[config.mk]
export PLATFORM = ihp-sg13g2
export DESIGN_NAME = game
export DESIGN_NICKNAME = d
export VERILOG_FILES = /design/src/rtl/game_pkg.sv /design/src/rtl/game_btn.sv /design/src/rtl/game.sv
export SDC_FILE = /design/constraint.sdc
export NUM_CORES = 1
export LEC_CHECK = 0
export ABC_AREA = 1
export BUFFER_PORTS_ARGS = -buffer_cell sg13g2_buf_1
export CAP_MARGIN = 0
export CORE_MARGIN = 20
export CORE_UTILIZATION = 50
export CTS_CLUSTER_SIZE = 7
export DETAILED_ROUTE_END_ITERATION = 12
export GPL_ROUTABILITY_DRIVEN = 0
export HOLD_SLACK_MARGIN = 0.08
export PLACE_DENSITY = 0.81
export RECOVER_POWER = 50
export SLEW_MARGIN = 5
export SYNTH_ARGS = -nofsm -noshare
export SYNTH_HDL_FRONTEND = slang
export SYNTH_SLANG_ARGS = --single-unit
[constraint.sdc]
create_clock -name Clk100Mhz -period 1.6 [get_ports Clk100Mhz]
set_input_delay 0.32 -clock Clk100Mhz [delete_from_list [all_inputs] [get_ports Clk100Mhz]]
set_output_delay 0.32 -clock Clk100Mhz [all_outputs]
set_load 0.05 [all_outputs]
[src/rtl/game_pkg.sv]
// Shared types and helpers for the symmetric counter game.
// State encoding, 7-segment codes and BCD arithmetic.
package game_pkg;

    typedef enum logic [1:0] {
        IDLE,
        RUN,
        HOLD,
        WIN
    } stateT;

    localparam int LEVEL_W = 2;
    localparam logic [LEVEL_W-1:0] LEVEL_MAX = 2'd3;

    localparam logic [6:0] SEG_0 = 7'h40;
    localparam logic [6:0] SEG_1 = 7'h79;
    localparam logic [6:0] SEG_2 = 7'h24;
    localparam logic [6:0] SEG_3 = 7'h30;
    localparam logic [6:0] SEG_4 = 7'h19;
    localparam logic [6:0] SEG_5 = 7'h12;
    localparam logic [6:0] SEG_6 = 7'h02;
    localparam logic [6:0] SEG_7 = 7'h78;
    localparam logic [6:0] SEG_8 = 7'h00;
    localparam logic [6:0] SEG_9 = 7'h10;
    localparam logic [6:0] SEG_BLANK = 7'h7F;

    function automatic logic [6:0] bcdToSeg(
        input logic [3:0] d
    );
        logic [6:0] s;
        unique case (d)
            4'd0:    s = SEG_0;
            4'd1:    s = SEG_1;
            4'd2:    s = SEG_2;
            4'd3:    s = SEG_3;
            4'd4:    s = SEG_4;
            4'd5:    s = SEG_5;
            4'd6:    s = SEG_6;
            4'd7:    s = SEG_7;
            4'd8:    s = SEG_8;
            4'd9:    s = SEG_9;
            default: s = SEG_BLANK;
        endcase
        return s;
    endfunction

    function automatic logic [15:0] bcdInc(
        input logic [15:0] v
    );
        logic [15:0] r;
        logic carry;
        r = v;
        carry = 1'b1;
        for (int i = 0; i < 4; i++) begin
            if (carry) begin
                if (r[i*4 +: 4] == 4'd9) begin
                    r[i*4 +: 4] = 4'd0;
                end else begin
                    r[i*4 +: 4] = r[i*4 +: 4] + 4'd1;
                    carry = 1'b0;
                end
            end
        end
        return r;
    endfunction

    function automatic logic isPalindrome(
        input logic [15:0] v
    );
        return (v[15:12] == v[3:0]) &&
               (v[11:8] == v[7:4]);
    endfunction

endpackage

[src/rtl/game_btn.sv]
// Button conditioner: 2-FF sync, debounce, press pulse.
// Accepted level moves only after a full stable window.
module btn_conditioner #(
    parameter int DEBOUNCE_CYCLES = 1_000_000
) (
    input  logic clk,
    input  logic rst_n,
    input  logic btnIn,
    output logic press
);

    localparam int CW = $clog2(DEBOUNCE_CYCLES + 1);
    localparam logic [CW-1:0] CNT_LAST =
        CW'(DEBOUNCE_CYCLES - 1);

    logic syncA;
    logic syncB;
    logic stable;
    logic [CW-1:0] cnt;

    // Two-stage synchronizer for the asynchronous button.
    always_ff @(posedge clk) begin
        if (!rst_n) begin
            syncA <= 1'b0;
            syncB <= 1'b0;
        end else begin
            syncA <= btnIn;
            syncB <= syncA;
        end
    end

    // Debounce window; a rising accept emits one pulse.
    always_ff @(posedge clk) begin
        if (!rst_n) begin
            cnt    <= '0;
            stable <= 1'b0;
            press  <= 1'b0;
        end else begin
            press <= 1'b0;
            if (syncB == stable) begin
                cnt <= '0;
            end else if (cnt == CNT_LAST) begin
                cnt    <= '0;
                stable <= syncB;
                press  <= syncB;
            end else begin
                cnt <= cnt + 1'b1;
            end
        end
    end

endmodule

[src/rtl/game.sv]
// Symmetric counter reaction game top level.
// Counter, state machine, speed level and display scan.
module game
    import game_pkg::*;
#(
    parameter int TICK_DIV        = 10_000_000,
    parameter int REFRESH_DIV     = 100_000,
    parameter int DEBOUNCE_CYCLES = 1_000_000,
    parameter int BLINK_DIV       = 25_000_000
) (
    input  logic       Clk100Mhz,
    input  logic       rst_n,
    input  logic       btnS,
    input  logic       btnU,
    input  logic       btnD,
    output logic [7:0] seg,
    output logic [3:0] an
);

    localparam int TW = $clog2(TICK_DIV + 1);
    localparam int RW = $clog2(REFRESH_DIV + 1);
    localparam int BW = $clog2(BLINK_DIV + 1);
    localparam logic [RW-1:0] REF_LAST =
        RW'(REFRESH_DIV - 1);
    localparam logic [BW-1:0] BLINK_LAST =
        BW'(BLINK_DIV - 1);

    logic pressS;
    logic pressU;
    logic pressD;

    stateT state;
    stateT stateNext;
    logic [15:0] count;
    logic [15:0] countNext;

    logic [LEVEL_W-1:0] level;
    logic [LEVEL_W-1:0] levelNext;
    logic levelChg;

    logic [TW-1:0] tickCnt;
    logic [TW-1:0] tickLast;
    logic [31:0] period;
    logic tick;

    logic [RW-1:0] refCnt;
    logic [1:0] scanIdx;
    logic [BW-1:0] blinkCnt;
    logic blinkOn;
    logic [3:0] digit;
    logic dpLit;

    btn_conditioner #(
        .DEBOUNCE_CYCLES(DEBOUNCE_CYCLES)
    ) uBtnS (
        .clk  (Clk100Mhz),
        .rst_n(rst_n),
        .btnIn(btnS),
        .press(pressS)
    );

    btn_conditioner #(
        .DEBOUNCE_CYCLES(DEBOUNCE_CYCLES)
    ) uBtnU (
        .clk  (Clk100Mhz),
        .rst_n(rst_n),
        .btnIn(btnU),
        .press(pressU)
    );

    btn_conditioner #(
        .DEBOUNCE_CYCLES(DEBOUNCE_CYCLES)
    ) uBtnD (
        .clk  (Clk100Mhz),
        .rst_n(rst_n),
        .btnIn(btnD),
        .press(pressD)
    );

    // Saturating speed level; opposing presses cancel.
    always_comb begin
        levelNext = level;
        if (pressU && !pressD && level != LEVEL_MAX) begin
            levelNext = level + 1'b1;
        end else if (pressD && !pressU && level != '0) begin
            levelNext = level - 1'b1;
        end
        levelChg = (levelNext != level);
    end

    // Level register.
    always_ff @(posedge Clk100Mhz) begin
        if (!rst_n) begin
            level <= '0;
        end else begin
            level <= levelNext;
        end
    end

    // Tick period shrinks by powers of two with level.
    always_comb begin
        period   = 32'(TICK_DIV) >> level;
        tickLast = (period > 32'd1) ?
            TW'(period - 32'd1) : '0;
        tick     = (state == RUN) && (tickCnt == tickLast);
    end

    // Prescaler idles at zero outside RUN, so entry starts fresh.
    always_ff @(posedge Clk100Mhz) begin
        if (!rst_n) begin
            tickCnt <= '0;
        end else if (state != RUN || levelChg || tick) begin
            tickCnt <= '0;
        end else begin
            tickCnt <= tickCnt + 1'b1;
        end
    end

    // Next state and count; a stop press freezes pre-tick value.
    always_comb begin
        stateNext = state;
        countNext = count;
        unique case (state)
            IDLE: begin
                countNext = '0;
                if (pressS) begin
                    stateNext = RUN;
                end
            end
            RUN: begin
                if (pressS) begin
                    stateNext = isPalindrome(count) ? WIN : HOLD;
                end else if (tick) begin
                    countNext = bcdInc(count);
                end
            end
            HOLD: begin
                if (pressS) begin
                    stateNext = RUN;
                end
            end
            WIN: begin
                if (pressS) begin
                    stateNext = IDLE;
                    countNext = '0;
                end
            end
            default: begin
                stateNext = IDLE;
                countNext = '0;
            end
        endcase
    end

    // State and count registers.
    always_ff @(posedge Clk100Mhz) begin
        if (!rst_n) begin
            state <= IDLE;
            count <= '0;
        end else begin
            state <= stateNext;
            count <= countNext;
        end
    end

    // Blink phase restarts "on" whenever WIN is entered.
    always_ff @(posedge Clk100Mhz) begin
        if (!rst_n || state != WIN) begin
            blinkCnt <= '0;
            blinkOn  <= 1'b1;
        end else if (blinkCnt == BLINK_LAST) begin
            blinkCnt <= '0;
            blinkOn  <= ~blinkOn;
        end else begin
            blinkCnt <= blinkCnt + 1'b1;
        end
    end

    // Digit scan, one digit per refresh slot.
    always_ff @(posedge Clk100Mhz) begin
        if (!rst_n) begin
            refCnt  <= '0;
            scanIdx <= '0;
        end else if (refCnt == REF_LAST) begin
            refCnt  <= '0;
            scanIdx <= scanIdx + 1'b1;
        end else begin
            refCnt <= refCnt + 1'b1;
        end
    end

    // Segment and anode drive for the scanned digit.
    always_comb begin
        digit = count[scanIdx*4 +: 4];
        dpLit = (state == WIN) || (scanIdx == level);
        seg   = {~dpLit, bcdToSeg(digit)};
        if (state == WIN && !blinkOn) begin
            an = 4'b1111;
        end else begin
            an = ~(4'b0001 << scanIdx);
        end
    end

endmodule

==> results of run 1 <==
-- registers in the layout, indices dropped and copies added (netlist names), 2 cells and up --
signal     flops
refCnt        17
uBtnS.cnt     20
uBtnD.cnt     20
uBtnU.cnt     20
tickCnt       24
count         16
level          2
blinkCnt      25
scanIdx        2
state          2
-- power by group through the flow --
stage                     logic, uW  registers (uW)  clock network (uW)
after floorplan                65.4            5510                   0
after global placement         80.1            5510                   0
after detailed placement       81.3            5510                   0
after CTS                      81.7            5470                4310
after global routing            112            5470                4500
final                          94.9            5470                4270
-- area by class of cell --
class                           instances  area [sq um]  share of cell area
Clock inverter                          1         5.443           0.0002851
Multi-Input combinational cell        643          6084              0.3186
Clock buffer                           49          1504             0.07878
Timing Repair Buffer                  179          1495             0.07831
Inverter                              156         921.7             0.04828
Tie cell                              161          1168             0.06120
Sequential cell                       161          7914              0.4145
-- how the worst max path moves through the flow --
stage | from | to | slack (ns) | cells after the start
after floorplan | scanIdx[0]$_SDFFE_PN0P_ | seg[3] | -0.09 | 9
after global placement | uBtnD.cnt[0]$_SDFF_PP0_ | uBtnD.cnt[18]$_SDFF_PP0_ | 0.03 | 15
after detailed placement | refCnt[0]$_SDFF_PP0_ | refCnt[16]$_SDFF_PP0_ | -0.08 | 18
after CTS | scanIdx[1]$_SDFFE_PN0P_ | seg[3] | -0.15 | 8
after global routing | scanIdx[1]$_SDFFE_PN0P_ | seg[3] | -0.34 | 10
final | scanIdx[1]$_SDFFE_PN0P_ | seg[3] | -0.25 | 9
-- layout by cell type, fill, tap and decap left out, types with 17 or more instances in the layout --
cell type,count
nand2_2,24
a21oi_1,27
dfrbpq_1,146
nor3_2,33
o21ai_1,33
nand2_1,78
buf_2,19
nor3_1,116
nand4_1,17
buf_8,40
nor2_2,32
nor2_1,155
nand3_1,33
inv_1,133
inv_2,18
buf_1,147
tiehi,161
-- through the flow --
step	util	worst slack (ns)	std cells	total power, uW
floorplan	-	-0.09034	1148	5578
global placement	0.5745	0.02575	1205	5593
detailed placement	0.5745	-0.07918	1205	5595
CTS	0.6442	-0.1539	1304	9859
global route	0.6699	-0.3358	1350	10080
finish	0.6699	-0.2498	1350	9837
-- cells by family after synthesis --
family | after synthesis
AND/OR/NAND/NOR | 553
buffers and inverters | 183
flip-flops | 161
AO/OA/AOI/OAI | 79
XOR/XNOR | 11
other | 1
-- what timing repair did --
action / in CTS / in global routing
pin swaps: 19 / 51
gates resized for setup: 35 / 108
endpoints found under the setup margin: 22 / 84
hold buffers: 0 / 2
setup buffers: 51 / 57
endpoints found under the hold margin: 0 / 2
-- worst max-delay path, delay by kind of cell (launching register included) --
family	cells	cell delay [ns]
XOR/XNOR	1	0.13
AO/OA/AOI/OAI	2	0.26
flip-flops	1	0.23
AND/OR/NAND/NOR	3	0.34
buffers and inverters	3	0.19
-- layer usage --
metal   vias to the layer above  GRT usage  wire length [microns]
Metal2                     3183     0.1850                  14070
Metal1                     3906          -                      -
Metal3                      200     0.1027                   9336
Metal4                        2   0.002078                    966
Metal5                        -          0                      3
==> run metrics, run 1 <==
status finished with violations; violated checks fanout limit, setup timing; number of H-tree levels 5; DP HPWL 16.23 mm; vias in the first global route 6888; XOR/XNOR share of the synthesized area 0.01083; Final setup viols 30; mux cell area share after synthesis 0; Vias/cell 5.401; Yosys reg bits 161; io pins 17; WHS 0.09877 ns; n_taps 0; Worst-path clk slew 0.03 ns; Net Sw Frac 0.1410; post-synthesis sequential area ratio 0.5352; DR WL/cell 18.05 microns; first-pass GRT wire length 38.72 mm; TritonCTS Sinks 161; combinational power share 0.010; slowest cell on the critical path dfrbpq_2; RSZ-0062 raised after global routing yes; Req. time, crit path 1.28 ns; Clk Latency, worst-skew pair 0.37 ns; Compound-Gate Fraction of Synth Area 0.05044; crit path max fanout 6; period utilisation layout 1.156; Port Buffer Count 16; dpl cell area 16370 sq um; Hold Path End uBtnS.syncA$_SDFF_PN0_; setup TNS -2.885 ns; max-fanout violation count 1; synthesized area 14740 sq um; hold path startpoint btnS; Sw Pwr 1387 uW; worst hold path type in -> reg; YS warnings 1; largest family of logic cells by synthesized area simple AND/OR/NAND/NOR gates; largest net degree at the start of global routing 17; top cells by count, synth nor2_1, dfrbpq_1, inv_1; Area contributors post-synth dfrbpq_1, nor2_1, nor3_1; top_reg_cell synth dfrbpq_1; via count 7291; Yosys top cell by area dfrbpq_1; fmax 540.6 MHz; Num CTS Buffers 49; 1st-iter DRT viols 403; r2r endpoint blinkCnt[23]$_SDFF_PP0_; CP max stage delay 0.23 ns; starting density of the core 0.5171; most common cell in the netlist nor2_1; Global Route Usage Sum 0.07002; clock buffer depth 3; VDD IR max 6.152 mV; CP Cell Sequence nand2_2 -> inv_2 -> a22oi_1 -> and2_2 -> inv_4 -> o21ai_1 -> xnor2_1 -> nand2b_2 -> buf_8; Seq pwr share 0.556; Power Dens Cells 515.2 nW/um^2; leakage power 0.6911 uW; max cap viols 0; WS Path Type reg -> out; Antenna Nets Post-Route 0; post-synth top area share 0.5352; worst setup margin -0.2498 ns; post-route clock skew 0.007615 ns; final instance area 19090 sq um; Final min period 1.850 ns; Root Driver buf_8; drt pass-1 iters 5; DRC Markers 0; Die Width 211.7 microns; Worst R2R Path Depth 13; initial antenna violation count 0; Syn Inst Count 988; Yosys cell types 31; reg2reg start blinkCnt[1]$_SDFF_PP0_; # rows 44; crit end category output pin; clock share of power 0.434; Syn Area/Cell 14.92 sq um; slew margin rel. 0.8687; hold path depth 3; Fill cells 1380; GR Overflow Total 0; fin. max-slew vios 0; Die H 211.7 microns; diodes inserted 0; full die area 44810 sq um; simple-gate portion of the synthesized area 0.3313; crit start category register; CTS tree done; final wirelength 24.37 mm; Layout Nets 1356; R2R Setup Slk -0.13 ns; actual slew at the worst max-slew pin 0.3292 ns; Worst EP arrival 1.53 ns; final hold vios 0; area of the core 28500 sq um; Int Power 8449 uW; ratio of cells with drive above 1 in the final layout 0.1733; Area Overhead vs Synth 29.55%
(Power assumes the default switching activity.)
==> run 2: changes to the inputs <==
--- a/config.mk
+++ b/config.mk
@@ -8,8 +8,8 @@
 export ABC_AREA = 1
 export BUFFER_PORTS_ARGS = -buffer_cell sg13g2_buf_1
 export CAP_MARGIN = 0
-export CORE_MARGIN = 20
 export CORE_UTILIZATION = 50
+export CTS_CLUSTER_DIAMETER = 150
 export CTS_CLUSTER_SIZE = 7
 export DETAILED_ROUTE_END_ITERATION = 12
 export GPL_ROUTABILITY_DRIVEN = 0
==> run 2 against run 1 <==
The run still ends with fanout limit, setup timing unresolved. Final area rose by 1.5%. Count of clock-buffer cells in the layout did not move. Critical path depth rose by 1. Sequential share of layout area fell by 0.59 points. Register-to-register slack barely moved. Worst hold slack improved by 0.017 ns. Wire length rose by 5.1%. Clock power barely moved. Worst setup slack improved by 0.038 ns. Largest cell class unchanged.
==> run metrics, run 2 (synthesis gave the netlist of run 1 again) <==
vias in the first global route 6917 (+0.42%); ratio of cells with drive above 1 in the final layout 0.1756 (+0.002284); WHS 0.1159 ns (+0.01716 ns); starting density of the core 0.5056 (-0.01149); cell count after placement 1208 (+0.25%); DP HPWL 16.44 mm (+1.3%); violated checks fanout limit, setup timing; # rows 45 (+2.3%); final wirelength 25.61 mm (+5.1%); Worst EP arrival 1.49 ns (-0.04 ns); Final setup viols 36 (+20%); Reg with most FFs blinkCnt; post-layout util 0.6649 (-0.004989); Die Width 206.7 microns (-2.4%); n_taps 0 (unchanged); io pins 17 (unchanged); DRC Markers 0 (unchanged); Antenna Nets Post-Route 0 (unchanged); Power Dens Cells 507.6 nW/um^2 (-1.5%); leakage power 0.7272 uW (+5.2%); number of H-tree levels 5 (unchanged); max-fanout violation count 1 (unchanged); Clk Latency, worst-skew pair 0.37 ns (about the same); most common library cell in the layout ignoring fill and taps buf_1; Layout Nets 1384 (+2.1%); VDD IR max 13.74 mV (+120%); Die H 206.7 microns (-2.4%); largest net degree at the start of global routing 17 (unchanged); area of the core 29150 sq um (+2.3%); clock buffer depth 3 (unchanged); Req. time, crit path 1.28 ns (about the same); max reg flops 25 (unchanged); Num CTS Buffers 49 (unchanged); RSZ-0062 raised after global routing yes; crit end category output pin; TritonCTS Sinks 161 (unchanged); Finished Layout Cells 1378 (+2.1%); full die area 42720 sq um (-4.7%); fin. max-slew vios 0 (unchanged); Area Overhead vs Synth 31.50%; CTS tree done; diodes inserted 0 (unchanged); period utilisation layout 1.132 (-0.02366); Worst-path clk slew 0.03 ns (about the same); Final min period 1.812 ns (-0.03785 ns); actual slew at the worst max-slew pin 0.2756 ns (-0.05356 ns); first-pass GRT wire length 39.56 mm (+2.2%); crit start category register; crit path max fanout 5 (-1); GR Overflow Total 0 (unchanged); final hold vios 0 (unchanged); Port Buffer Count 16 (unchanged); fmax 551.9 MHz (+2.1%); Vias/cell 5.394 (-0.12%); worst setup margin -0.2120 ns (+0.03785 ns); max cap viols 0 (unchanged); via count 7433 (+1.9%); slew margin rel. 0.8901 (+0.02136); Root Driver buf_8; Global Route Usage Sum 0.07663 (+0.006618); setup TNS -2.877 ns (+0.008000 ns); 1st-iter DRT viols 376 (-6.7%); initial antenna violation count 0 (unchanged); biggest regs blinkCnt (25), tickCnt (24); status finished with violations; post-route clock skew 0.01367 ns (+0.006059 ns); DR WL/cell 18.59 microns (+2.9%); WS Path Type reg -> out; worst hold path type in -> reg; drt pass-1 iters 5 (unchanged); pre-CTS WS -0.09358 ns (-0.01440 ns); highest-count cells in the layout ignoring fill and taps buf_1, tiehi, nor2_1
-- run 2: cell count changes in the layout (fill, tap and decap cells not counted), moves of 4 or more --
cell / change
buf_1: +28
buf_2: -6
nand2_1: -4
nand2_2: +4
-- run 2: per-layer routing --
| metal | up-vias | track usage | wire (microns) |
|---|---|---|---|
| Metal1 | 3964 | - | - |
| Metal2 | 3211 | 0.2041 | 14800 |
| Metal3 | 258 | 0.1093 | 9415 |
| Metal4 | 0 | 0.003539 | 1394 |
| Metal5 | - | 0 | 0 |
-- run 2: through the flow --
step / instance area, sq um / power, uW
final: 19380 / 9838
after global routing: 19380 / 10090
after CTS: 18570 / 9867
after detailed placement: 16380 / 5595
after global placement: 16380 / 5593
after floorplan: 15980 / 5578
-- run 2: where the power goes --
part	internal [uW]	switching, uW	total, uW
Sequential	5470	5.38	5470
Combinational	17.9	78.2	96.2
Clock	2960	1310	4270
-- run 2: final cells by class --
type                    instances  area (sq um)
inverters                     156         919.9
fillers                      1379          9767
flip-flops and latches        161          7920
clock inverters                 1         5.443
repair buffers                207          1758
tie cells                     161          1168
multi-input cells             643          6105
clock buffers                  49          1504
-- run 2: timing repair --
item                                    in CTS  in global routing
pin swaps                                   34                 60
hold buffers                                 1                  1
hold endpoints to repair                     1                  1
endpoints found under the setup margin      20                 77
gates resized for setup                     48                105
setup buffers                               64                 71
-- run 2: worst max-delay path, stage by stage (launching register included) --
cell and delay, ns:
dfrbpq_2 0.23, buf_2 0.10, nand2_2 0.07, inv_4 0.04
a22oi_1 0.06, and2_2 0.13, inv_4 0.03, o21ai_1 0.09
buf_1 0.09, o21ai_1 0.12, buf_4 0.16
-- run 2: worst paths after layout --
kind | end | cells after the start | slack (ns) | from
worst max-delay path | seg[5] | 10 | -0.21 | scanIdx[1]$_SDFFE_PN0P_
worst min-delay path | uBtnD.syncA$_SDFF_PN0_ | 3 | 0.12 | btnD
worst max register to register | blinkCnt[24]$_SDFF_PP0_ | 14 | -0.14 | blinkCnt[1]$_SDFF_PP0_
worst min register to register | uBtnU.syncB$_SDFF_PN0_ | 2 | 0.26 | uBtnU.syncA$_SDFF_PN0_
==> run 3: changes to the inputs <==
--- a/config.mk
+++ b/config.mk
@@ -14,7 +14,7 @@
 export DETAILED_ROUTE_END_ITERATION = 12
 export GPL_ROUTABILITY_DRIVEN = 0
 export HOLD_SLACK_MARGIN = 0.08
-export PLACE_DENSITY = 0.81
+export PLACE_DENSITY = 0.71
 export RECOVER_POWER = 50
 export SLEW_MARGIN = 5
 export SYNTH_ARGS = -nofsm -noshare
==> constraint.sdc (replaced) <==
create_clock -name Clk100Mhz -period 1.65 [get_ports Clk100Mhz]
set_input_delay 0.33 -clock Clk100Mhz [delete_from_list [all_inputs] [get_ports Clk100Mhz]]
set_output_delay 0.33 -clock Clk100Mhz [all_outputs]
set_load 0.05 [all_outputs]
==> run 3 against run 2 <==
The run still ends with fanout limit, setup timing unresolved. Via count decreased by 2.6%. Core utilization decreased by 0.91 points. Worst setup slack improved by 0.029 ns. Sequential power decreased by 3%. First-iteration DRC count decreased by 29%. Die area unchanged. Clock power decreased by 3%. Highest routed layer unchanged.
==> run metrics, run 3 (synthesis gave the netlist of run 1 again) <==
status finished with violations; violated checks fanout limit, setup timing; Vias/cell 5.271 (-2.3%); post-route clock skew 0.005088 ns (-0.008586 ns); leakage power 0.7271 uW (about the same); Antenna Nets Post-Route 0 (unchanged); Crit path max-delay family buffers and inverters; worst setup margin -0.1826 ns (+0.02938 ns); WHS 0.1219 ns (+0.005964 ns); Root Driver buf_8; Critical Path Most Common Cell buf_1; slew margin rel. 0.8736 (-0.01646); crit start category register; Fill cells 1466 (+6.3%); crit end category register; highest-count cells in the layout ignoring fill and taps buf_1, tiehi, nor2_1; # rows 45 (unchanged); Final min period 1.833 ns; final wirelength 24.12 mm (-5.8%); Clk Latency, worst-skew pair 0.37 ns (about the same); Global Route Usage Sum 0.07144 (-0.005188); DP HPWL 15.67 mm (-4.7%); first-pass GRT wire length 36.99 mm (-6.5%); pre-CTS WS -0.07144 ns (+0.02214 ns); Metal2 WL 13.76 mm (-7.1%); actual slew at the worst max-slew pin 0.3169 ns (+0.04127 ns); CP Cell Sequence nand2_2 -> nor2b_1 -> nand2_1 -> nor2b_2 -> nand2_2 -> nor2b_2 -> buf_1 -> buf_1 -> buf_1 -> buf_1 -> buf_1 -> buf_1 -> buf_1 -> buf_1 -> buf_1 -> buf_1 -> buf_1 -> buf_2 -> nor2_1 -> nor3_1; Worst-path clk slew 0.03 ns (about the same); clock buffer depth 3 (unchanged); Metal4 wire length 1.028 mm (-26%); Power Dens Cells 498.5 nW/um^2 (-1.8%); Finished Layout Cells 1373 (-0.36%); max cap viols 0 (unchanged); slowest cell on the critical path dfrbpq_2; max reg flops 25 (unchanged); cell count after placement 1195 (-1.1%); most common library cell in the layout ignoring fill and taps buf_1; crit path max fanout 3 (-2); initial antenna violation count 0 (unchanged); DR WL/cell 17.56 microns (-5.5%); fmax 545.7 MHz; Layout Nets 1379 (-0.36%); VDD IR max 14.36 mV (+4.5%); full die area 42720 sq um (unchanged); TritonCTS Sinks 161 (unchanged); WS Path Type reg -> reg; period utilisation layout 1.111; total chip power 9529 uW (-3.1%); n_taps 0 (unchanged); number of H-tree levels 5 (unchanged); Reg with most FFs blinkCnt; largest net degree at the start of global routing 17 (unchanged); final hold vios 0 (unchanged); drt pass-1 iters 5 (unchanged); 1st-iter DRT viols 267 (-29%); CP Buf/Inv Count 12 (+7); max-fanout violation count 1 (unchanged); Area Overhead vs Synth 29.71%; Die H 206.7 microns (unchanged); starting density of the core 0.5056 (unchanged); diodes inserted 0 (unchanged); WL Metal3 9.332 mm (-0.88%); Num CTS Buffers 49 (unchanged); fin. max-slew vios 0 (unchanged); DRC Markers 0 (unchanged); Die Width 206.7 microns (unchanged); CTS tree done; RSZ-0062 raised after global routing yes; vias in the first global route 6729 (-2.7%); ratio of cells with drive above 1 in the final layout 0.1500 (-0.02558); Port Buffer Count 16 (unchanged); io pins 17 (unchanged); worst hold path type in -> reg; Final setup viols 32 (-11%); CP max stage delay 0.19 ns (-0.04 ns); via count 7237 (-2.6%); uppermost layer routed Metal4; biggest regs blinkCnt (25), tickCnt (24); Worst EP arrival 2.05 ns (+0.56 ns); area of the core 29150 sq um (unchanged); GR Overflow Total 0 (unchanged); R2R Setup Slk -0.18 ns (-0.04 ns); Req. time, crit path 1.87 ns (+0.59 ns)
[run 3: changes by cell type in the layout (fill, tap and decap cells not counted), moves of 5 or more]
| cell | previous run | this run |
|---|---|---|
| nor2_1 | 154 | 160 |
| nor2_2 | 33 | 27 |
| nor3_2 | 35 | 27 |
| dfrbpq_2 | 18 | 9 |
| dfrbpq_1 | 143 | 152 |
| nor3_1 | 114 | 122 |
| buf_8 | 43 | 38 |
[run 3: worst reg2reg max path: cells and delay by family, from the launching register on]
kind,cells,stage delay [ns]
buffers and inverters,12,0.85
AND/OR/NAND/NOR,8,0.63
flip-flops,1,0.19
[run 3: path summary, 6_finish.rpt]
path                                                 to               startpoint  cells after the start
worst max-delay path            uBtnS.cnt[7]$_SDFF_PP0_  uBtnS.cnt[0]$_SDFF_PP0_                     20
worst min-delay path             uBtnD.syncA$_SDFF_PN0_                     btnD                      3
worst max register to register  uBtnS.cnt[7]$_SDFF_PP0_  uBtnS.cnt[0]$_SDFF_PP0_                     20
worst min register to register   uBtnU.syncB$_SDFF_PN0_   uBtnU.syncA$_SDFF_PN0_                      2
[run 3: per-layer routing]
layer   global-route usage  up-vias
Metal4                   0        0
Metal1                   -     3953
Metal2              0.1866     3096
Metal5                   0        -
Metal3              0.1073      188
[run 3: power breakdown]
group	internal (uW)	switching (uW)
Combinational	17.5	70.4
Clock	2870	1260
Sequential	5300	4.15
Total	8190	1340
[run 3: area by class of cell]
type	count	area [sq um]	area share
tie cells	161	1168	0.06112
inverters	156	898.1	0.04698
flip-flops and latches	161	7904	0.4134
repair buffers	202	1628	0.08514
clock inverters	1	5.443	0.0002847
clock buffers	49	1504	0.07868
multi-input cells	643	6009	0.3144
[run 3: repair_timing]
action                                  in CTS  in global routing
setup buffers                               40                101
cloned                                       0                  0
hold buffers                                 0                  2
endpoints found under the hold margin        0                  2
resized for setup                           35                 74
endpoints found under the setup margin      15                 72
pin swaps                                   22                 60
[run 3: stage by stage]
stage	utilization	instance area [sq um]	setup TNS [ns]
after floorplan	-	15980	-0.05034
after global placement	0.5592	16300	0
after detailed placement	0.5592	16300	-0.1111
after CTS	0.6255	18230	-0.4862
after global routing	0.6558	19120	-9.290
final	0.6558	19120	-2.298
